$ cat src/rtl/multicycle_controller.sv
// Control FSM for the multicycle RISC-V datapath: sequences lw/sw/R-type/I-type/beq/jal
// and decodes the ALU control, immediate format and PC write enable.
module multicycle_controller (
    input  logic       clk,
    input  logic       reset,
    input  logic [6:0] op,
    input  logic [2:0] funct3,
    input  logic       funct7b5,
    input  logic       Zero,
    output logic [1:0] ImmSrc,
    output logic [1:0] ALUSrcA,
    output logic [1:0] ALUSrcB,
    output logic [1:0] ResultSrc,
    output logic       AdrSrc,
    output logic [2:0] ALUControl,
    output logic       IRWrite,
    output logic       PCWrite,
    output logic       RegWrite,
    output logic       MemWrite
);

    localparam logic [6:0] OP_LW    = 7'b0000011;
    localparam logic [6:0] OP_SW    = 7'b0100011;
    localparam logic [6:0] OP_RTYPE = 7'b0110011;
    localparam logic [6:0] OP_ITYPE = 7'b0010011;
    localparam logic [6:0] OP_BEQ   = 7'b1100011;
    localparam logic [6:0] OP_JAL   = 7'b1101111;

    typedef enum logic [3:0] {
        S_FETCH    = 4'd0,
        S_DECODE   = 4'd1,
        S_MEMADR   = 4'd2,
        S_MEMREAD  = 4'd3,
        S_MEMWB    = 4'd4,
        S_MEMWRITE = 4'd5,
        S_EXECUTER = 4'd6,
        S_EXECUTEI = 4'd7,
        S_JAL      = 4'd8,
        S_ALUWB    = 4'd9,
        S_BEQ      = 4'd10
    } state_t;

    state_t     state;
    logic [1:0] alu_op;
    logic       pc_update;
    logic       branch;

    // Unused state encodings fall through to the default and recover to FETCH.
    always_ff @(posedge clk) begin
        if (reset) begin
            state <= S_FETCH;
        end else begin
            case (state)
                S_FETCH:  state <= S_DECODE;
                S_DECODE: begin
                    case (op)
                        OP_LW, OP_SW: state <= S_MEMADR;
                        OP_RTYPE:     state <= S_EXECUTER;
                        OP_ITYPE:     state <= S_EXECUTEI;
                        OP_BEQ:       state <= S_BEQ;
                        OP_JAL:       state <= S_JAL;
                        default:      state <= S_FETCH;
                    endcase
                end
                S_MEMADR:   state <= (op == OP_LW) ? S_MEMREAD : S_MEMWRITE;
                S_MEMREAD:  state <= S_MEMWB;
                S_MEMWB:    state <= S_FETCH;
                S_MEMWRITE: state <= S_FETCH;
                S_EXECUTER: state <= S_ALUWB;
                S_EXECUTEI: state <= S_ALUWB;
                S_JAL:      state <= S_ALUWB;
                S_ALUWB:    state <= S_FETCH;
                S_BEQ:      state <= S_FETCH;
                default:    state <= S_FETCH;
            endcase
        end
    end

    always_comb begin
        IRWrite   = 1'b0;
        pc_update = 1'b0;
        branch    = 1'b0;
        RegWrite  = 1'b0;
        MemWrite  = 1'b0;
        AdrSrc    = 1'b0;
        ALUSrcA   = 2'b00;
        ALUSrcB   = 2'b00;
        ResultSrc = 2'b00;
        alu_op    = 2'b00;
        case (state)
            S_FETCH: begin
                IRWrite   = 1'b1;
                pc_update = 1'b1;
                ALUSrcB   = 2'b10;
                ResultSrc = 2'b10;
            end
            S_DECODE: begin
                ALUSrcA = 2'b01;
                ALUSrcB = 2'b01;
            end
            S_MEMADR: begin
                ALUSrcA = 2'b10;
                ALUSrcB = 2'b01;
            end
            S_MEMREAD: AdrSrc = 1'b1;
            S_MEMWB: begin
                ResultSrc = 2'b01;
                RegWrite  = 1'b1;
            end
            S_MEMWRITE: begin
                AdrSrc   = 1'b1;
                MemWrite = 1'b1;
            end
            S_EXECUTER: begin
                ALUSrcA = 2'b10;
                alu_op  = 2'b10;
            end
            S_EXECUTEI: begin
                ALUSrcA = 2'b10;
                ALUSrcB = 2'b01;
                alu_op  = 2'b10;
            end
            S_JAL: begin
                ALUSrcA   = 2'b01;
                ALUSrcB   = 2'b10;
                pc_update = 1'b1;
            end
            S_ALUWB: RegWrite = 1'b1;
            S_BEQ: begin
                ALUSrcA = 2'b10;
                alu_op  = 2'b01;
                branch  = 1'b1;
            end
            default: ;
        endcase
    end

    // Subtract only for R-type with funct7b5 set; addi with that bit set remains an add.
    always_comb begin
        ALUControl = 3'b000;
        case (alu_op)
            2'b01: ALUControl = 3'b001;
            2'b10: begin
                case (funct3)
                    3'b000:  ALUControl = (op[5] & funct7b5) ? 3'b001 : 3'b000;
                    3'b010:  ALUControl = 3'b101;
                    3'b110:  ALUControl = 3'b011;
                    3'b111:  ALUControl = 3'b010;
                    default: ALUControl = 3'b000;
                endcase
            end
            default: ALUControl = 3'b000;
        endcase
    end

    always_comb begin
        case (op)
            OP_SW:   ImmSrc = 2'b01;
            OP_BEQ:  ImmSrc = 2'b10;
            OP_JAL:  ImmSrc = 2'b11;
            default: ImmSrc = 2'b00;
        endcase
    end

    assign PCWrite = pc_update | (branch & Zero);

endmodule

$ cat config.mk
export PLATFORM = ihp-sg13g2
export DESIGN_NAME = multicycle_controller
export DESIGN_NICKNAME = d
export VERILOG_FILES = /design/src/rtl/multicycle_controller.sv
export SDC_FILE = /design/constraint.sdc
export NUM_CORES = 1
export LEC_CHECK = 0
export BUFFER_PORTS_ARGS = -buffer_cell sg13g2_buf_2
export CAP_MARGIN = 20
export CORE_AREA = 20 20 83 86
export DETAILED_ROUTE_END_ITERATION = 12
export DIE_AREA = 0 0 103 106
export SYNTH_ARGS = -nofsm -noshare
export SYNTH_HDL_FRONTEND = slang
export SYNTH_SLANG_ARGS = --single-unit
export TNS_END_PERCENT = 20
$ cat constraint.sdc
create_clock -name clk -period 0.9 [get_ports clk]
set_input_delay 0.135 -clock clk [delete_from_list [all_inputs] [get_ports clk]]
set_output_delay 0.135 -clock clk [all_outputs]
set_load 0.02 [all_outputs]
==> qor.csv, run 1 <==
metric,value,unit
Critical Path Fanout Max,4,
ant diodes,0,
HPWL after DPL,2160,um
drt first-iter violations,62,
Worst slew margin,94.7,%
DR WL/cell,23.5,um
Post-Syn Instances,75,
VDD IR max,2.19,mV
clock slew at reported path FFs,0.04,ns
Max H-tree Level,1,
failing checks,setup timing,
Largest regs,state (4),
Via-to-Cell Ratio,5.47,
CTS sink cnt,4,
final core occ,36.3,%
max reg flops,4,
Slew @ Worst Pin,0.133,ns
Final min period,0.969,ns
DRT Pass-1 Iters,4,
status,finished with violations,
cell area after synthesis,945,um^2
Core ar.,0.00377,mm^2
Longest Clk Path Bufs,2,
sum of negative setup slack,-0.236,ns
max-fanout violation count,0,
sequential cell area,203,um^2
synthesized flop and latch total,4,
total wire length,2800,um
I/O Pins,30,
"commonest non-fill, non-tap cell in the layout",buf_2,
type of the most critical hold path,in -> reg,
total CTS buffers,3,
# DRC,0,
final hold violation count,0,
post-route cell area,0.00137,mm^2
row count,16,
fillers,271,
final net count,134,
root buffer cell,buf_2,
period utilization,108,%
n_taps,0,
GRT Overall Usage,3.60,%
share of cells above drive strength 1,48.7,%
first-pass GRT wire length,4190,um
Yosys warning count,1,
die area,0.0109,mm^2
GPL Wtd Cong,0.540,
Setup Skew,0.00414,ns
TritonCTS clock tree,built,
Skew-Pair Late Insertion Delay,0.15,ns
final antenna-violating net count,0,
Setup Crit Path Kind,reg -> out,
"commonest non-fill, non-tap cells in the layout","buf_2 (34), a21oi_1 (8), buf_1 (8), nand2b_1 (6), nand2_1 (6)",
DIE WIDTH,103,um
Placed Area,0.00119,mm^2
final setup fails,8,
Pwr Density,398,mW/mm^2
largest net degree at the start of global routing,8,
Max Clk Rate,1030,MHz
"Seq/Total Area, Yosys",20.7,%
RSZ-0062 raised after global routing,true,
Layout area overhead,45.1,%
IO Port Bufs,29,
max_cap viols,0,
Die Span Y,106,um
multi-input logic area,670,um^2
"Data arrival, critical path",0.83,ns
total congestion overflow,0,
max-slew violation count,0,
Starting Density,25.0,%
post-route setup slack,-0.0693,ns
"Most flops, register",state,
"Avg Cell Area, Syn",12.6,um^2
Unique masters post-synth,29,
CP Capture Type,primary output,
hold_buf cts,0,
initial antenna violation count,0,
CP startpoint kind,flip-flop,
Hold Worst Slack,0.138,ns
vias in the first global route,654,
Power Total,0.545,mW
Critical Path RT,0.76,ns
Pleak,154,nW
via count,651,
## path summary, 6_finish.rpt
path / to / startpoint / cells past startpoint / slack (ns)
setup / recovery: ALUSrcA[0] / state[0]$_SDFF_PP0_ / 4 / -0.07
hold / removal: state[1]$_SDFF_PP0_ / reset / 2 / 0.14
setup reg to reg: state[3]$_SDFF_PP0_ / state[2]$_SDFF_PP0_ / 5 / 0.01
hold reg to reg: state[1]$_SDFF_PP0_ / state[1]$_SDFF_PP0_ / 2 / 0.39
## critical path, cell delays in order, from the launching register on
cell	delay, ns
dfrbpq_2	0.20
buf_2	0.10
xnor2_1	0.12
nor3_1	0.13
buf_2	0.14
## power by group
| group | switching (mW) | internal [mW] | total [mW] |
|---|---|---|---|
| combinational | 0.0804 | 0.0785 | 0.159 |
| clock | 0.0570 | 0.0777 | 0.135 |
| sequential | 0.00368 | 0.248 | 0.252 |
## cell type report
class,count,area share [%]
tie,4,2.12
clock buffer,4,2.51
multi-input combinational,62,48.8
inverter,3,1.32
sequential,4,14.8
timing repair buffer,42,30.4
## synthesized netlist by cell type (all sizes together)
library cell | n | area [um^2]
nand3 | 3 | 27.2
nor3 | 7 | 70.8
o21ai | 2 | 18.1
nor4 | 2 | 43.5
nor2b | 2 | 18.1
nor2 | 8 | 58.1
nand2 | 7 | 54.4
or2 | 3 | 27.2
tiehi | 1 | 7.26
and2 | 1 | 9.07
or3 | 3 | 38.1
xnor2 | 2 | 29.0
nand2b | 8 | 78.0
mux2 | 1 | 18.1
a21oi | 10 | 96.2
dfrbpq | 4 | 196
and3 | 1 | 12.7
buf | 5 | 99.8
inv | 3 | 16.3
a221oi | 1 | 14.5
nand3b | 1 | 12.7
## per-layer routing
layer	up-vias	wire length, um	GRT usage [%]
Metal1	341	-	-
Metal2	285	1540	9.89
Metal3	25	1170	5.23
Metal4	0	82	0
Metal5	-	0	0
## metrics by stage
step           cells  setup slack, ns
2_1_floorplan     78         -0.00999
3_3_place_gp     108           0.0110
3_5_place_dp     108          0.00274
4_1_cts          118          -0.0283
5_1_grt          119           -0.150
6_report         119          -0.0693
## what timing repair did
action / in CTS / in global routing
pin swaps: 1 / 3
resized for setup: 11 / 9
setup endpoints to repair: 14 / 14
setup buffers: 6 / 1
## cells by family after synthesis
| logic type | Yosys count | share of synthesized area, % |
|---|---|---|
| AOI/OAI and AO/OA | 13 | 13.6 |
| buffers and inverters | 8 | 12.3 |
| DFF | 4 | 20.7 |
| and+or+nand+nor | 46 | 47.6 |
| muxes | 1 | 1.92 |
| xor gates and xnor gates | 2 | 3.07 |
| other | 1 | 0.768 |
(Power assumes the default switching activity.)
==> inputs of run 2 (changes only) <==
--- a/config.mk
+++ b/config.mk
@@ -7,9 +7,9 @@
 export LEC_CHECK = 0
 export BUFFER_PORTS_ARGS = -buffer_cell sg13g2_buf_2
 export CAP_MARGIN = 20
-export CORE_AREA = 20 20 83 86
+export CORE_AREA = 17 17 80 83
 export DETAILED_ROUTE_END_ITERATION = 12
-export DIE_AREA = 0 0 103 106
+export DIE_AREA = 0 0 97 100
 export SYNTH_ARGS = -nofsm -noshare
 export SYNTH_HDL_FRONTEND = slang
 export SYNTH_SLANG_ARGS = --single-unit
==> run 2 against run 1 <==
Compared with the run above: the flow still finishes with violations (setup timing); combinational power is 7% lower; global-route usage is 0.17 points higher; maximum frequency is 3.8% higher.
==> qor.csv, run 2 (synthesis gave the netlist of run 1 again) <==
metric,value,unit
status,finished with violations,
failing checks,setup timing,
Final min period,0.934,ns
CTS sink cnt,4,
max_cap viols,0,
CP startpoint kind,flip-flop,
IO Port Bufs,29,
GPL Wtd Cong,0.571,
"Most flops, register",state,
type of the most critical hold path,in -> reg,
total congestion overflow,0,
Levels on crit path,5,
R2R depth,5,
# placed instances,108,
cell internal pwr,0.396,mW
CP Capture Type,primary output,
"commonest non-fill, non-tap cells in the layout","buf_2 (35), buf_1 (10), a21oi_1 (9)",
first-pass GRT wire length,3860,um
worst setup path start,state[2]$_SDFF_PP0_,
# DRC,0,
initial antenna violation count,0,
ant diodes,0,
Starting Density,25.0,%
Pwr Density,392,mW/mm^2
Worst slew margin,94.7,%
DRT Pass-1 Iters,4,
"commonest non-fill, non-tap cell in the layout",buf_2,
Pleak,153,nW
fillers,282,
post-route cell area,0.00136,mm^2
GRT Overall Usage,3.78,%
Max H-tree Level,1,
final hold violation count,0,
die area,0.00970,mm^2
register share of total power,47.3,%
DIE WIDTH,97,um
max incr delay on CP,0.21,ns
clock slew at reported path FFs,0.04,ns
Psw,0.136,mW
share of cells above drive strength 1,46.3,%
Crit path buffers/inverters,2,
final setup fails,6,
period utilization,104,%
via count,623,
Critical Path Fanout Max,6,
Min-Delay Path Depth,2,
beginning of the worst register-to-register path,state[2]$_SDFF_PP0_,
Critical Path RT,0.76,ns
total CTS buffers,3,
Largest regs,state (4),
slowest CP cell,dfrbpq_2,
Core ar.,0.00377,mm^2
max reg flops,4,
worst hold start,reset,
final core occ,36.0,%
Setup Skew,0.00112,ns
worst path cell trace,"buf_1, nand2b_1, mux2_1, nor2_1, buf_2",
VDD IR max,1.22,mV
Longest Clk Path Bufs,2,
"Data arrival, critical path",0.80,ns
TritonCTS clock tree,built,
hold_buf cts,0,
Via-to-Cell Ratio,5.15,
max-slew violation count,0,
vias in the first global route,657,
Net Sw Frac,25.5,%
row count,16,
Max Clk Rate,1070,MHz
"CP delay by family, top",flip-flops,
I/O Pins,30,
Setup Crit Path Kind,reg -> out,
DR WL/cell,21.3,um
total wire length,2580,um
Die Span Y,100,um
Slew @ Worst Pin,0.133,ns
root buffer cell,buf_2,
post-route setup slack,-0.0338,ns
Layout area overhead,43.6,%
combinational fraction of design power,27.8,%
final antenna-violating net count,0,
final cell count without fillers,121,
Placed Area,0.00119,mm^2
final net count,136,
HPWL after DPL,1980,um
Skew-Pair Late Insertion Delay,0.14,ns
drt first-iter violations,46,
largest net degree at the start of global routing,8,
clock power share,24.8,%
n_taps,0,
max-fanout violation count,0,
RSZ-0062 raised after global routing,true,
run 2: metal layers:
metal / vias to the layer above / GRT usage [%] / wire length (um)
Metal1: 343 / - / -
Metal2: 276 / 9.54 / 1380
Metal3: 4 / 6.08 / 1190
Metal4: 0 / 0 / 6
Metal5: - / 0 / 0
run 2: cell type report:
class	count	area (um^2)	share of cell area (%)
flip-flops and latches	4	203	15.0
tie cells	4	29.0	2.14
inverters	3	18.1	1.34
clock buffers	4	34.5	2.54
multi-input cells	62	664	48.9
repair buffers	44	408	30.1
run 2: timing repair:
action,CTS,global route
pin swaps,1,4
setup buffers,6,3
gates resized for setup,9,6
endpoints found under the setup margin,13,15
run 2: final timing paths:
kind / to / slack [ns]
setup / recovery: RegWrite / -0.03
hold / removal: state[2]$_SDFF_PP0_ / 0.14
setup reg to reg: state[3]$_SDFF_PP0_ / 0.03
hold reg to reg: state[2]$_SDFF_PP0_ / 0.41
run 2: worst reg2reg max path, stage delays in order, from the launching register on:
cell and delay (ns):
dfrbpq_2 0.21, nand2b_2 0.14, nand2b_1 0.11, buf_2 0.09, or3_1 0.13, a21oi_2 0.06
run 2: per-stage QoR:
stage / setup slack (ns) / power (mW) / hold slack, ns / TNS [ns]
after floorplan: -0.00999 / 0.341 / 0.193 / -0.00999
after global placement: 0.00933 / 0.381 / 0.294 / 0
after detailed placement: 0.0150 / 0.380 / 0.293 / 0
after CTS: -0.0242 / 0.519 / 0.141 / -0.118
after global routing: -0.112 / 0.561 / 0.140 / -0.907
final: -0.0338 / 0.532 / 0.143 / -0.126
run 2: power by group through the flow:
| stage | clock [mW] | combinational, mW | sequential (mW) |
|---|---|---|---|
| 3_3_place_gp | 0 | 0.125 | 0.256 |
| 3_5_place_dp | 0 | 0.125 | 0.256 |
| 5_1_grt | 0.149 | 0.161 | 0.252 |
| 2_1_floorplan | 0 | 0.0875 | 0.253 |
| 6_report | 0.132 | 0.148 | 0.252 |
| 4_1_cts | 0.134 | 0.135 | 0.251 |
==> inputs of run 3 (changes only) <==
--- a/config.mk
+++ b/config.mk
@@ -10,6 +10,7 @@
 export CORE_AREA = 17 17 80 83
 export DETAILED_ROUTE_END_ITERATION = 12
 export DIE_AREA = 0 0 97 100
+export SETUP_SLACK_MARGIN = 0.05
 export SYNTH_ARGS = -nofsm -noshare
 export SYNTH_HDL_FRONTEND = slang
 export SYNTH_SLANG_ARGS = --single-unit
==> run 3 against run 2 <==
Compared with the run above: the flow still finishes with violations (setup timing); non-clock buffer count did not move; count of clock-buffer cells in the layout did not move; design area rose by 3.1%; combinational power rose by 3%.
==> qor.csv, run 3 (synthesis gave the netlist of run 1 again) <==
metric,value,unit
Metal3 Track Usage GR,6.08,%
Global Route Metal2 Usage,9.54,%
Layout area overhead,48.0,%
n_taps,0,
via count,630,
IO Port Bufs,29,
max-slew violation count,0,
total wire length,2560,um
post-route setup slack,-0.0320,ns
type of the most critical hold path,in -> reg,
"Most flops, register",state,
"Data arrival, critical path",0.80,ns
Slew @ Worst Pin,0.135,ns
reg2reg end,state[3]$_SDFF_PP0_,
"commonest non-fill, non-tap cells in the layout","buf_2 (33), buf_1 (10), a21oi_1 (9), nand2b_1 (6), nand2_1 (6)",
Metal4 Track Usage GR,0,%
Max H-tree Level,1,
Max Clk Rate,1070,MHz
sequential cell area,203,um^2
HPWL after DPL,1980,um
TritonCTS clock tree,built,
combinational fraction of design power,28.4,%
Final min period,0.932,ns
R2R Setup Slk,0.03,ns
row count,16,
Core ar.,0.00377,mm^2
total congestion overflow,0,
largest net degree at the start of global routing,8,
Critical Path RT,0.76,ns
clock slew at reported path FFs,0.04,ns
Setup Skew,0.00215,ns
Worst slew margin,94.6,%
final core occ,37.1,%
Psw,0.138,mW
max_cap viols,0,
VDD IR max,1.22,mV
Starting Density,25.0,%
root buffer cell,buf_2,
fillers,280,
final hold violation count,0,
Longest Clk Path Bufs,2,
RSZ-0062 raised after global routing,true,
Setup Crit Path Kind,reg -> out,
beginning of the worst register-to-register path,state[2]$_SDFF_PP0_,
DR WL/cell,21.2,um
vias in the first global route,656,
total CTS buffers,3,
first-pass GRT wire length,3860,um
GRT Overall Usage,3.78,%
sum of negative setup slack,-0.0952,ns
CP Capture Type,primary output,
Pleak,152,nW
Largest regs,state (4),
Via-to-Cell Ratio,5.21,
DRT Pass-1 Iters,4,
max reg flops,4,
register share of total power,46.8,%
initial antenna violation count,0,
clock power share,24.8,%
final net count,136,
Critical Path Fanout Max,6,
busiest grt layer,Metal2,
failing checks,setup timing,
Worst Setup EP,RegWrite,
status,finished with violations,
cell internal pwr,0.401,mW
period utilization,104,%
DIE WIDTH,97,um
# DRC,0,
GPL Wtd Cong,0.571,
"commonest non-fill, non-tap cell in the layout",buf_2,
Die Span Y,100,um
I/O Pins,30,
CTS sink cnt,4,
post-route cell area,0.00140,mm^2
CP startpoint kind,flip-flop,
share of cells above drive strength 1,47.1,%
final antenna-violating net count,0,
Placed Area,0.00119,mm^2
final setup fails,6,
die area,0.00970,mm^2
multi-input logic area,668,um^2
Hold Worst Slack,0.142,ns
max-fanout violation count,0,
Skew-Pair Late Insertion Delay,0.14,ns
Pwr Density,385,mW/mm^2
ant diodes,0,
worst setup path start,state[2]$_SDFF_PP0_,
Power Total,0.539,mW
Net Sw Frac,25.5,%
drt first-iter violations,45,
R2R depth,5,
## run 3: cell count changes in the layout (fill, tap and decap cells not counted)
cell / previous run / this run
buf_4: 2 / 1
nor2_1: 6 / 5
buf_8: 1 / 4
buf_2: 35 / 33
nor2_2: 2 / 3
## run 3: how the worst min path moves through the flow
stage | slack [ns] | cells after the start | from | end
3_5_place_dp | 0.29 | 2 | reset | state[1]$_SDFF_PP0_
3_3_place_gp | 0.29 | 2 | reset | state[1]$_SDFF_PP0_
5_1_grt | 0.14 | 2 | reset | state[2]$_SDFF_PP0_
6_report | 0.14 | 2 | reset | state[2]$_SDFF_PP0_
4_1_cts | 0.14 | 2 | reset | state[1]$_SDFF_PP0_
2_1_floorplan | 0.19 | 1 | reset | state[1]$_SDFF_PP0_
## run 3: through the flow
step / worst slack [ns] / instances
after detailed placement: 0.0150 / 108
after global routing: -0.107 / 121
after global placement: 0.00933 / 108
after CTS: -0.0240 / 118
after floorplan: -0.00999 / 78
final: -0.0320 / 121
## run 3: per-layer routing
| metal | share of wire [%] | vias to the layer above | wire [um] |
|---|---|---|---|
| Metal4 | 0.66 | 2 | 17 |
| Metal1 | - | 343 | - |
| Metal3 | 45 | 10 | 1160 |
| Metal5 | 0.23 | - | 6 |
| Metal2 | 54 | 275 | 1380 |
## run 3: critical path, cell delays in order, from the launching register on
cell and delay [ns]:
dfrbpq_2 0.21, buf_1 0.08, nand2b_1 0.08, mux2_1 0.13, nor2_2 0.05, buf_2 0.10
## run 3: power by group through the flow
stage,clock (mW),sequential (mW),combinational (mW)
3_3_place_gp,0,0.256,0.125
6_report,0.134,0.252,0.153
4_1_cts,0.134,0.251,0.135
3_5_place_dp,0,0.256,0.125
5_1_grt,0.149,0.252,0.166
2_1_floorplan,0,0.253,0.0875
## run 3: what timing repair did
item	4_1_cts	5_1_grt
setup buffers	6	3
setup endpoints to repair	15	17
hold buffers	0	0
gates cloned	0	0
pin swaps	3	3
gates resized for setup	11	8
## run 3: layout make-up
class / count / share of cell area [%]
sequential: 4 / 14.5
multi-input combinational: 62 / 47.7
timing repair buffer: 44 / 31.9
tie: 4 / 2.08
inverter: 3 / 1.30
clock buffer: 4 / 2.46
